## src/rtl/mem_dump_tx_pkg.sv

```systemverilog
// rtl/mem_dump_tx_pkg.sv - shared constants and FSM encoding for the RAM dump transmitter
package mem_dump_tx_pkg;

    localparam int ADDR_W    = 4;
    localparam int DATA_W    = 8;
    localparam int FRAME_LEN = 10;

    typedef enum logic [2:0] {
        S_IDLE  = 3'd0,
        S_READ  = 3'd1,
        S_WAIT  = 3'd2,
        S_START = 3'd3,
        S_DATA  = 3'd4,
        S_STOP  = 3'd5,
        S_NEXT  = 3'd6
    } state_e;

endpackage

```

## src/rtl/baud_tick.sv

```systemverilog
// rtl/baud_tick.sv - bit-period counter, ticks on the last cycle of each BAUD_DIV window
module baud_tick #(
    parameter int BAUD_DIV = 434
) (
    input  logic clk,
    input  logic rst,
    input  logic clr,
    output logic tick
);

    logic [11:0] cnt_q;
    logic [11:0] cnt_d;

    assign tick = (cnt_q == 12'(BAUD_DIV - 1));

    always_comb begin
        cnt_d = cnt_q + 12'd1;
        if (clr || tick) begin
            cnt_d = '0;
        end
    end

    always_ff @(posedge clk) begin
        if (rst) begin
            cnt_q <= '0;
        end else begin
            cnt_q <= cnt_d;
        end
    end

endmodule

```

## src/rtl/mem_dump_tx.sv

```systemverilog
// rtl/mem_dump_tx.sv - streams a RAM address range out as 8N1 serial frames
module mem_dump_tx
    import mem_dump_tx_pkg::*;
#(
    parameter int                BAUD_DIV   = 434,
    parameter logic [ADDR_W-1:0] FIRST_ADDR = 4'h0,
    parameter logic [ADDR_W-1:0] LAST_ADDR  = 4'hF
) (
    input  logic              SysClock,
    input  logic              Reset,
    input  logic              Start,
    input  logic              Abort,
    input  logic [DATA_W-1:0] MDO,
    output logic [ADDR_W-1:0] RAMadd,
    output logic              RAMrd,
    output logic              TxD,
    output logic              Busy,
    output logic              Done
);

    state_e              state_q, state_d;
    logic [ADDR_W-1:0]   addr_q, addr_d;
    logic [DATA_W-1:0]   sh_q, sh_d;
    logic [2:0]          bit_q, bit_d;
    logic                txd_q, txd_d;
    logic                done_q, done_d;
    logic                abort_q, abort_d;
    logic                tick;
    logic                baud_clr;

    // Restart the bit period whenever the FSM moves, so every phase gets full BAUD_DIV cycles.
    assign baud_clr = (state_d != state_q);

    baud_tick #(
        .BAUD_DIV(BAUD_DIV)
    ) u_baud_tick (
        .clk (SysClock),
        .rst (Reset),
        .clr (baud_clr),
        .tick(tick)
    );

    always_comb begin
        state_d = state_q;
        addr_d  = addr_q;
        sh_d    = sh_q;
        bit_d   = bit_q;
        txd_d   = txd_q;
        done_d  = 1'b0;
        abort_d = abort_q;

        // Abort together with Start in IDLE still counts, yielding a single frame.
        if (Abort && (state_q != S_IDLE || Start)) begin
            abort_d = 1'b1;
        end

        case (state_q)
            S_IDLE: begin
                if (Start) begin
                    addr_d  = FIRST_ADDR;
                    state_d = S_READ;
                end
            end
            S_READ: begin
                state_d = S_WAIT;
            end
            S_WAIT: begin
                sh_d    = MDO;
                txd_d   = 1'b0;
                state_d = S_START;
            end
            S_START: begin
                if (tick) begin
                    txd_d   = sh_q[0];
                    sh_d    = sh_q >> 1;
                    bit_d   = 3'd0;
                    state_d = S_DATA;
                end
            end
            S_DATA: begin
                if (tick) begin
                    if (bit_q == 3'd7) begin
                        txd_d   = 1'b1;
                        state_d = S_STOP;
                    end else begin
                        txd_d = sh_q[0];
                        sh_d  = sh_q >> 1;
                        bit_d = bit_q + 3'd1;
                    end
                end
            end
            S_STOP: begin
                if (tick) begin
                    state_d = S_NEXT;
                end
            end
            S_NEXT: begin
                if (addr_q == LAST_ADDR || abort_q || Abort) begin
                    state_d = S_IDLE;
                    done_d  = 1'b1;
                    abort_d = 1'b0;
                end else begin
                    addr_d  = addr_q + 4'd1;
                    state_d = S_READ;
                end
            end
            default: begin
                state_d = S_IDLE;
            end
        endcase
    end

    always_ff @(posedge SysClock) begin
        if (Reset) begin
            state_q <= S_IDLE;
            addr_q  <= FIRST_ADDR;
            sh_q    <= '0;
            bit_q   <= '0;
            txd_q   <= 1'b1;
            done_q  <= 1'b0;
            abort_q <= 1'b0;
        end else begin
            state_q <= state_d;
            addr_q  <= addr_d;
            sh_q    <= sh_d;
            bit_q   <= bit_d;
            txd_q   <= txd_d;
            done_q  <= done_d;
            abort_q <= abort_d;
        end
    end

    assign RAMadd = addr_q;
    assign RAMrd  = (state_q == S_READ);
    assign TxD    = txd_q;
    assign Busy   = (state_q != S_IDLE);
    assign Done   = done_q;

endmodule

```

## config.mk

```make
export PLATFORM = ihp-sg13g2
export DESIGN_NAME = mem_dump_tx
export DESIGN_NICKNAME = d
export VERILOG_FILES = /design/src/rtl/mem_dump_tx_pkg.sv /design/src/rtl/baud_tick.sv /design/src/rtl/mem_dump_tx.sv
export SDC_FILE = /design/constraint.sdc
export NUM_CORES = 1
export LEC_CHECK = 0
export ABC_AREA = 1
export CAP_MARGIN = 15
export CORE_MARGIN = 20
export CORE_UTILIZATION = 45
export CTS_BUF_LIST = sg13g2_buf_8 sg13g2_buf_16
export DETAILED_ROUTE_END_ITERATION = 8
export DONT_BUFFER_PORTS = 1
export PLACE_DENSITY = 0.61
export SLEW_MARGIN = 0
export SYNTH_ARGS = -nofsm -noshare
export SYNTH_HDL_FRONTEND = slang
export SYNTH_SLANG_ARGS = --single-unit
```

## constraint.sdc

```tcl
create_clock -name SysClock -period 1.3 [get_ports SysClock]
set_clock_uncertainty 0.05 [all_clocks]
set_input_delay 0.065 -clock SysClock [delete_from_list [all_inputs] [get_ports SysClock]]
set_output_delay 0.065 -clock SysClock [all_outputs]
set_load 0.02 [all_outputs]
```

Word-level counts from Yosys, hierarchy flattened
Cells that the tools add are included. W data, S select, Z words.

$add $sub $neg: 3. Equality and inequality tests: 15. Mux-type cells: 26. Bitwise gates (word level): 1. Reduce and logical (&&, ||, !) cells: 16.

Operator list (number): $mux W3 (8); $mux W8 (3); $pmux W8 S3 (1); $pmux W3 S7 (1); $add A12 B1 Y12 const B (1); $eq A12 B9 Y1 const B (1); $eq A3 B3 Y1 const B (4); $mux W1 (8); $mux W4 (2); $pmux W4 S2 (1); $reduce_and A4 Y1 (2); $eq A3 B2 Y1 const B (2); $ne A2 B2 Y1 const B (3); $pmux W3 S2 (1); $reduce_and A3 Y1 (2); $reduce_bool A3 Y1 (2); $add A4 B1 Y4 const B (1); $eq A4 B4 Y1 const B (1); $logic_or A1 B1 Y1 (4); $ne A2 B1 Y1 const B (2); $reduce_bool A2 Y1 (2); $reduce_or A2 Y1 (2); $add A3 B1 Y3 const B (1); $eq A3 B1 Y1 const B (1); 5 further kinds (5).

Bits in registers: 33. Input bits: 12. Output and inout port bits: 8. Word-level logic and storage cells: 69.

Longest topological paths before layout
Depth after elaboration: 8. Mapped depth: 13. Depth with buffers taken out: 12.

Hierarchy
From an unflattened synthesis, not the netlist that was laid out.

Cells, all modules: 241. Area, all modules: 3282.2 um^2.

Modules (own cells, without submodules): mem_dump_tx (instances 1, cells an instance 176, area an instance 2246.2 um^2, seq. area each 1028.8 um^2); baud_tick (instances 1, cells an instance 65, area an instance 1036.0 um^2, seq. area each 587.9 um^2).

Worst setup path after synthesis
OpenSTA, ideal clock, no wires.

Path type: register -> register. Start: register state_q[0]. End: register u_baud_tick.cnt_q[8]. Setup time: 0.121 ns. Arrival: 1.013 ns. Required time: 1.129 ns. Slack: 0.115 ns. Stages on the path, launching flop included: 11. Path buffers: 1. Period minus slack after synthesis: 1.185 ns. Cell sequence: dfrbpq_1 -> inv_1 -> nand3_1 -> nand2b_1 -> nand2_2 -> nor2_1 -> nand2_1 -> nand2_1 -> nand2_2 -> buf_4 -> nor2_1.

Longest elaborated chain between the ends: 6. Elaborated cells on any way between the ends: 16. Classes of those cells: eq/ne: 7; mux: 6; reduce/logical: 3.

Ends and longest elaborated chain: from (decl) (RTL line mem_dump_tx.sv:21) `state_e state_q, state_d;`; from (signal assigned) (RTL line mem_dump_tx.sv:123) `state_q <= state_d;`; $mux W3 (RTL line mem_dump_tx.sv:82) `if (bit_q == 3'd7) begin`; $mux W3 (RTL line mem_dump_tx.sv:81) `if (tick) begin`; $pmux W3 S7 (RTL line mem_dump_tx.sv:57) `case (state_q)`; $ne A3 B3 Y1 * (RTL line mem_dump_tx.sv:32) `assign baud_clr = (state_d != state_q);`; $logic_or A1 B1 Y1 * (RTL line baud_tick.sv:18) `if (clr || tick) begin`; $reduce_or A2 Y1 (no line) *; to (signal assigned) (RTL line baud_tick.sv:27) `cnt_q <= cnt_d;`; to (decl) (RTL line baud_tick.sv:11) `logic [11:0] cnt_q;`.

Mark *: on every way between the ends. The rest lies on a longest branch, timed or not. A chain may end at the register's enable or synchronous reset.

Worst setup path in the final report
Start: register u_baud_tick.cnt_q[4]. End: register sh_q[1].

Longest elaborated chain between the ends: 3. Elaborated cells on any way between the ends: 4. Classes of those cells: eq/ne: 3; reduce/logical: 1.

Ends and longest elaborated chain: $eq A12 B9 Y1 * (RTL line baud_tick.sv:14) `assign tick = (cnt_q == 12'(BAUD_DIV - 1));`; $ne A2 B1 Y1 (no line); $reduce_and A4 Y1 (no line) *; to (signal assigned) (RTL line mem_dump_tx.sv:117) `sh_q <= '0;`; to (signal assigned) (RTL line mem_dump_tx.sv:125) `sh_q <= sh_d;`; to (decl) (RTL line mem_dump_tx.sv:23) `logic [DATA_W-1:0] sh_q, sh_d;`.

Marks and branches as above.

==> impl_metrics.xml <==
<?xml version="1.0" encoding="UTF-8"?>
<metrics>
  <group name="clock_network">
    <metric name="postCtsHoldBufs" unit="">2</metric>
    <metric name="tritoncts" unit="">done</metric>
    <metric name="clkLatencyLatePin" unit="ns">0.17</metric>
    <metric name="numCtsBuffers" unit="">9</metric>
    <metric name="clockBufferDepth" unit="">2</metric>
    <metric name="clock-root-buffer" unit="">sg13g2_buf_8</metric>
    <metric name="h-tree-depth" unit="">3</metric>
    <metric name="clk_pin_slew_worst_paths" unit="ns">0.03</metric>
    <metric name="cts_num_sinks" unit="">33</metric>
  </group>
  <group name="synth">
    <metric name="post_synth_design_cell_area" unit="um2">3280</metric>
    <metric name="synth_top_area_share" unit="">0.493</metric>
    <metric name="postSynth.topFlopCell" unit="">sg13g2_dfrbpq_1</metric>
    <metric name="top_cells_by_instance_count_after_synthesis" unit="">sg13g2_nor2_1, sg13g2_dfrbpq_1, sg13g2_a21oi_1</metric>
    <metric name="number_of_instances_in_the_synthesized_netlist" unit="">225</metric>
    <metric name="synthDistinctLibCells" unit="">25</metric>
    <metric name="synth_top_cells_by_area" unit="">sg13g2_dfrbpq_1, sg13g2_nor2_1, sg13g2_a21oi_1</metric>
    <metric name="yosysWarnings" unit="">1</metric>
    <metric name="synth.most_common_cell" unit="">sg13g2_nor2_1</metric>
    <metric name="register_area_share_after_synthesis" unit="">0.493</metric>
    <metric name="yosys_register_bits" unit="">33</metric>
    <metric name="synth_top_cell_by_area" unit="">sg13g2_dfrbpq_1</metric>
    <metric name="postSynthAreaPerCell" unit="um2">14.6</metric>
  </group>
  <group name="global_routing">
    <metric name="number_of_antenna_violations_at_the_first_check_in_global_routing" unit="">0</metric>
    <metric name="metal3_usage" unit="">0.0834</metric>
    <metric name="pin_count_of_the_biggest_net_entering_global_routing" unit="">19</metric>
    <metric name="busiest_layer" unit="">Metal2</metric>
    <metric name="wire_length_of_the_first_global_routing_pass" unit="um">8240</metric>
    <metric name="globalRouteOverflowTotal" unit="">0</metric>
    <metric name="grt.metal4_usage" unit="">0</metric>
    <metric name="metal2_track_demand_over_resource_in_global_routing" unit="">0.112</metric>
    <metric name="global_route.usage.total" unit="">0.0480</metric>
    <metric name="first_global_vias" unit="">1478</metric>
  </group>
  <group name="floorplan">
    <metric name="floorplan.tapcells" unit="">0</metric>
    <metric name="fp.dieH" unit="um">125</metric>
    <metric name="row_cnt" unit="">21</metric>
    <metric name="die_w" unit="um">125</metric>
    <metric name="floorplan.die_area" unit="um2">15700</metric>
    <metric name="start_util" unit="">0.487</metric>
    <metric name="io-pin-count" unit="">20</metric>
    <metric name="core_region_area" unit="um2">6740</metric>
  </group>
  <group name="sta">
    <metric name="clock.fmax" unit="MHz">827</metric>
    <metric name="grt_setup_unrepaired" unit="">yes</metric>
    <metric name="worst_slew_pin_slew" unit="ns">0.188</metric>
    <metric name="period_minus_slack" unit="ns">1.21</metric>
    <metric name="whs" unit="ns">-0.103</metric>
    <metric name="number_of_setup_violations_in_the_final_report" unit="">0</metric>
    <metric name="number_of_max_fanout_violations_in_the_final_report" unit="">0</metric>
    <metric name="timing.final.hold_violations" unit="">15</metric>
    <metric name="post-route-period-util" unit="">0.930</metric>
    <metric name="slew-limit-headroom" unit="">0.925</metric>
    <metric name="final-max-slew-violation-count" unit="">0</metric>
  </group>
  <group name="worst_setup_path">
    <metric name="cp.required" unit="ns">1.30</metric>
    <metric name="cpLargestDelayFamily" unit="">simple AND/OR/NAND/NOR gates</metric>
    <metric name="critical_path_buf_inv_count" unit="">2</metric>
    <metric name="timing.critical_path.from_type" unit="">flip-flop</metric>
    <metric name="cp_max_fo" unit="">4</metric>
    <metric name="crit_top_cell" unit="">sg13g2_nand2_2</metric>
    <metric name="crit_path_max_incr_delay" unit="ns">0.19</metric>
    <metric name="setup.worst_path.end_class" unit="">flip-flop</metric>
    <metric name="worst-setup-path-type" unit="">reg -&gt; reg</metric>
    <metric name="worst_ep_arrival_time" unit="ns">1.21</metric>
    <metric name="worstPathCellList" unit="">nand2_2, inv_4, nand2_2, nor2_2, nand2_2, o21ai_1, nand2_2, buf_1, nor2_1, a21oi_1, nor2_1</metric>
    <metric name="cp_slowest_cell" unit="">sg13g2_dfrbpq_2</metric>
  </group>
  <group name="outcome">
    <metric name="outcome" unit="">complete, but fails checks</metric>
    <metric name="failed_checks" unit="">negative hold slack</metric>
  </group>
  <group name="placed_design">
    <metric name="gp_routability_congestion" unit="">0.502</metric>
    <metric name="io_buffer_count" unit="">0</metric>
    <metric name="hpwl" unit="um">3740</metric>
  </group>
  <group name="pwr">
    <metric name="power_per_cell_area" unit="nW/um2">603</metric>
    <metric name="power.ir.vdd_worst" unit="uV">3600</metric>
    <metric name="power.leakage" unit="nW">186</metric>
    <metric name="totalPowerFinal" unit="mW">2.43</metric>
  </group>
  <group name="worst_hold_path">
    <metric name="hp-class" unit="">in -&gt; reg</metric>
  </group>
  <group name="routing">
    <metric name="num_vias" unit="">1478</metric>
    <metric name="drt-vias-per-instance" unit="">4.98</metric>
    <metric name="first_iter_violations" unit="">27</metric>
    <metric name="remaining_drc_errors" unit="">0</metric>
    <metric name="wire_per_inst" unit="um">16.8</metric>
    <metric name="antenna_violating_nets_post_route" unit="">0</metric>
    <metric name="detail_route.wirelength" unit="um">4990</metric>
    <metric name="drtPass1Iterations" unit="">4</metric>
  </group>
  <group name="finish">
    <metric name="area_growth_syn_to_layout" unit="%">22.8</metric>
    <metric name="share_of_layout_cells_above_drive_strength_1" unit="">0.205</metric>
    <metric name="antenna-diode-count" unit="">0</metric>
    <metric name="finalCoreUtilization" unit="">0.598</metric>
    <metric name="finalNetCount" unit="">304</metric>
  </group>
  <group name="job">
    <metric name="maxCapViolCount" unit="">0</metric>
  </group>
</metrics>
-- flip-flops by register name (all words and copies together) (netlist names) --
register,cells
Done,1
RAMadd,4
bit_q,3
abort_q,1
state_q,3
u_baud_tick.cnt_q,12
sh_q,8
TxD,1
-- area by class of cell --
type,count,area (um2)
inverters,23,142
fillers,378,2710
multi-input cells,163,1520
tie cells,33,240
clock buffers,9,212
clock inverters,7,38.1
repair buffers,29,254
flip-flops and latches,33,1630
-- path summary, 6_finish.rpt --
check,from,end,slack [ns],cells past startpoint
max,u_baud_tick.cnt_q[4],sh_q[1],0.09,11
min,Reset,sh_q[7],-0.10,1
max reg2reg,u_baud_tick.cnt_q[4],sh_q[1],0.09,11
min reg2reg,u_baud_tick.cnt_q[0],u_baud_tick.cnt_q[0],0.22,1
-- layer usage --
metal / wire [um] / up-vias
Metal1: - / 853
Metal2: 2600 / 616
Metal3: 2330 / 9
Metal4: 63 / 0
Metal5: 0 / -
-- worst register-to-register path, delay by kind of cell (launching register included) --
family / cells / stage delay (ns)
AOI/OAI and AO/OA: 2 / 0.19
buffers and inverters: 2 / 0.16
DFF: 1 / 0.19
and+or+nand+nor: 7 / 0.50
-- timing repair --
action,4_1_cts,5_1_grt
resized for setup,0,25
setup buffers,0,6
endpoints found under the setup margin,0,26
endpoints found under the hold margin,17,15
-- stage by stage --
step | cells | worst slack (ns) | area [um2] | hold slack (ns) | TNS, ns
after detailed placement | 273 | 0.0331 | 3620 | 0.0784 | 0
after CTS | 291 | 0.00626 | 3900 | -0.106 | 0
after floorplan | 257 | 0.115 | 3510 | 0.173 | 0
final | 297 | 0.0908 | 4030 | -0.103 | 0
after global routing | 297 | -0.0546 | 4030 | -0.109 | -0.287
after global placement | 273 | 0.0515 | 3620 | 0.0793 | 0
-- cell families (layout without fill, tap and decap cells) --
family / count (synthesis) / after routing / synth area share
simple gates: 122 / 122 / 0.323
compound gates: 35 / 35 / 0.0984
flops: 33 / 33 / 0.493
buf+inv: 28 / 68 / 0.0569
xor+xnor: 6 / 6 / 0.0265
other cells: 1 / 33 / 0.00221
-- power by group --
group | switching (mW) | internal [mW] | total (mW)
logic | 0.0989 | 0.0754 | 0.174
registers | 0.0200 | 1.42 | 1.44
clock network | 0.295 | 0.523 | 0.818
-- cells in the final DEF (no fill, tap or decap), drive strengths merged, types with 2 or more instances in the layout --
cell,count
a21oi,30
and2,3
buf,36
dfrbpq,33
inv,30
nand2,35
nand2b,5
nand3,8
nand4,2
nor2,48
nor2b,10
nor3,9
o21ai,5
tiehi,33
xnor2,6
(Power assumes the default switching activity.)
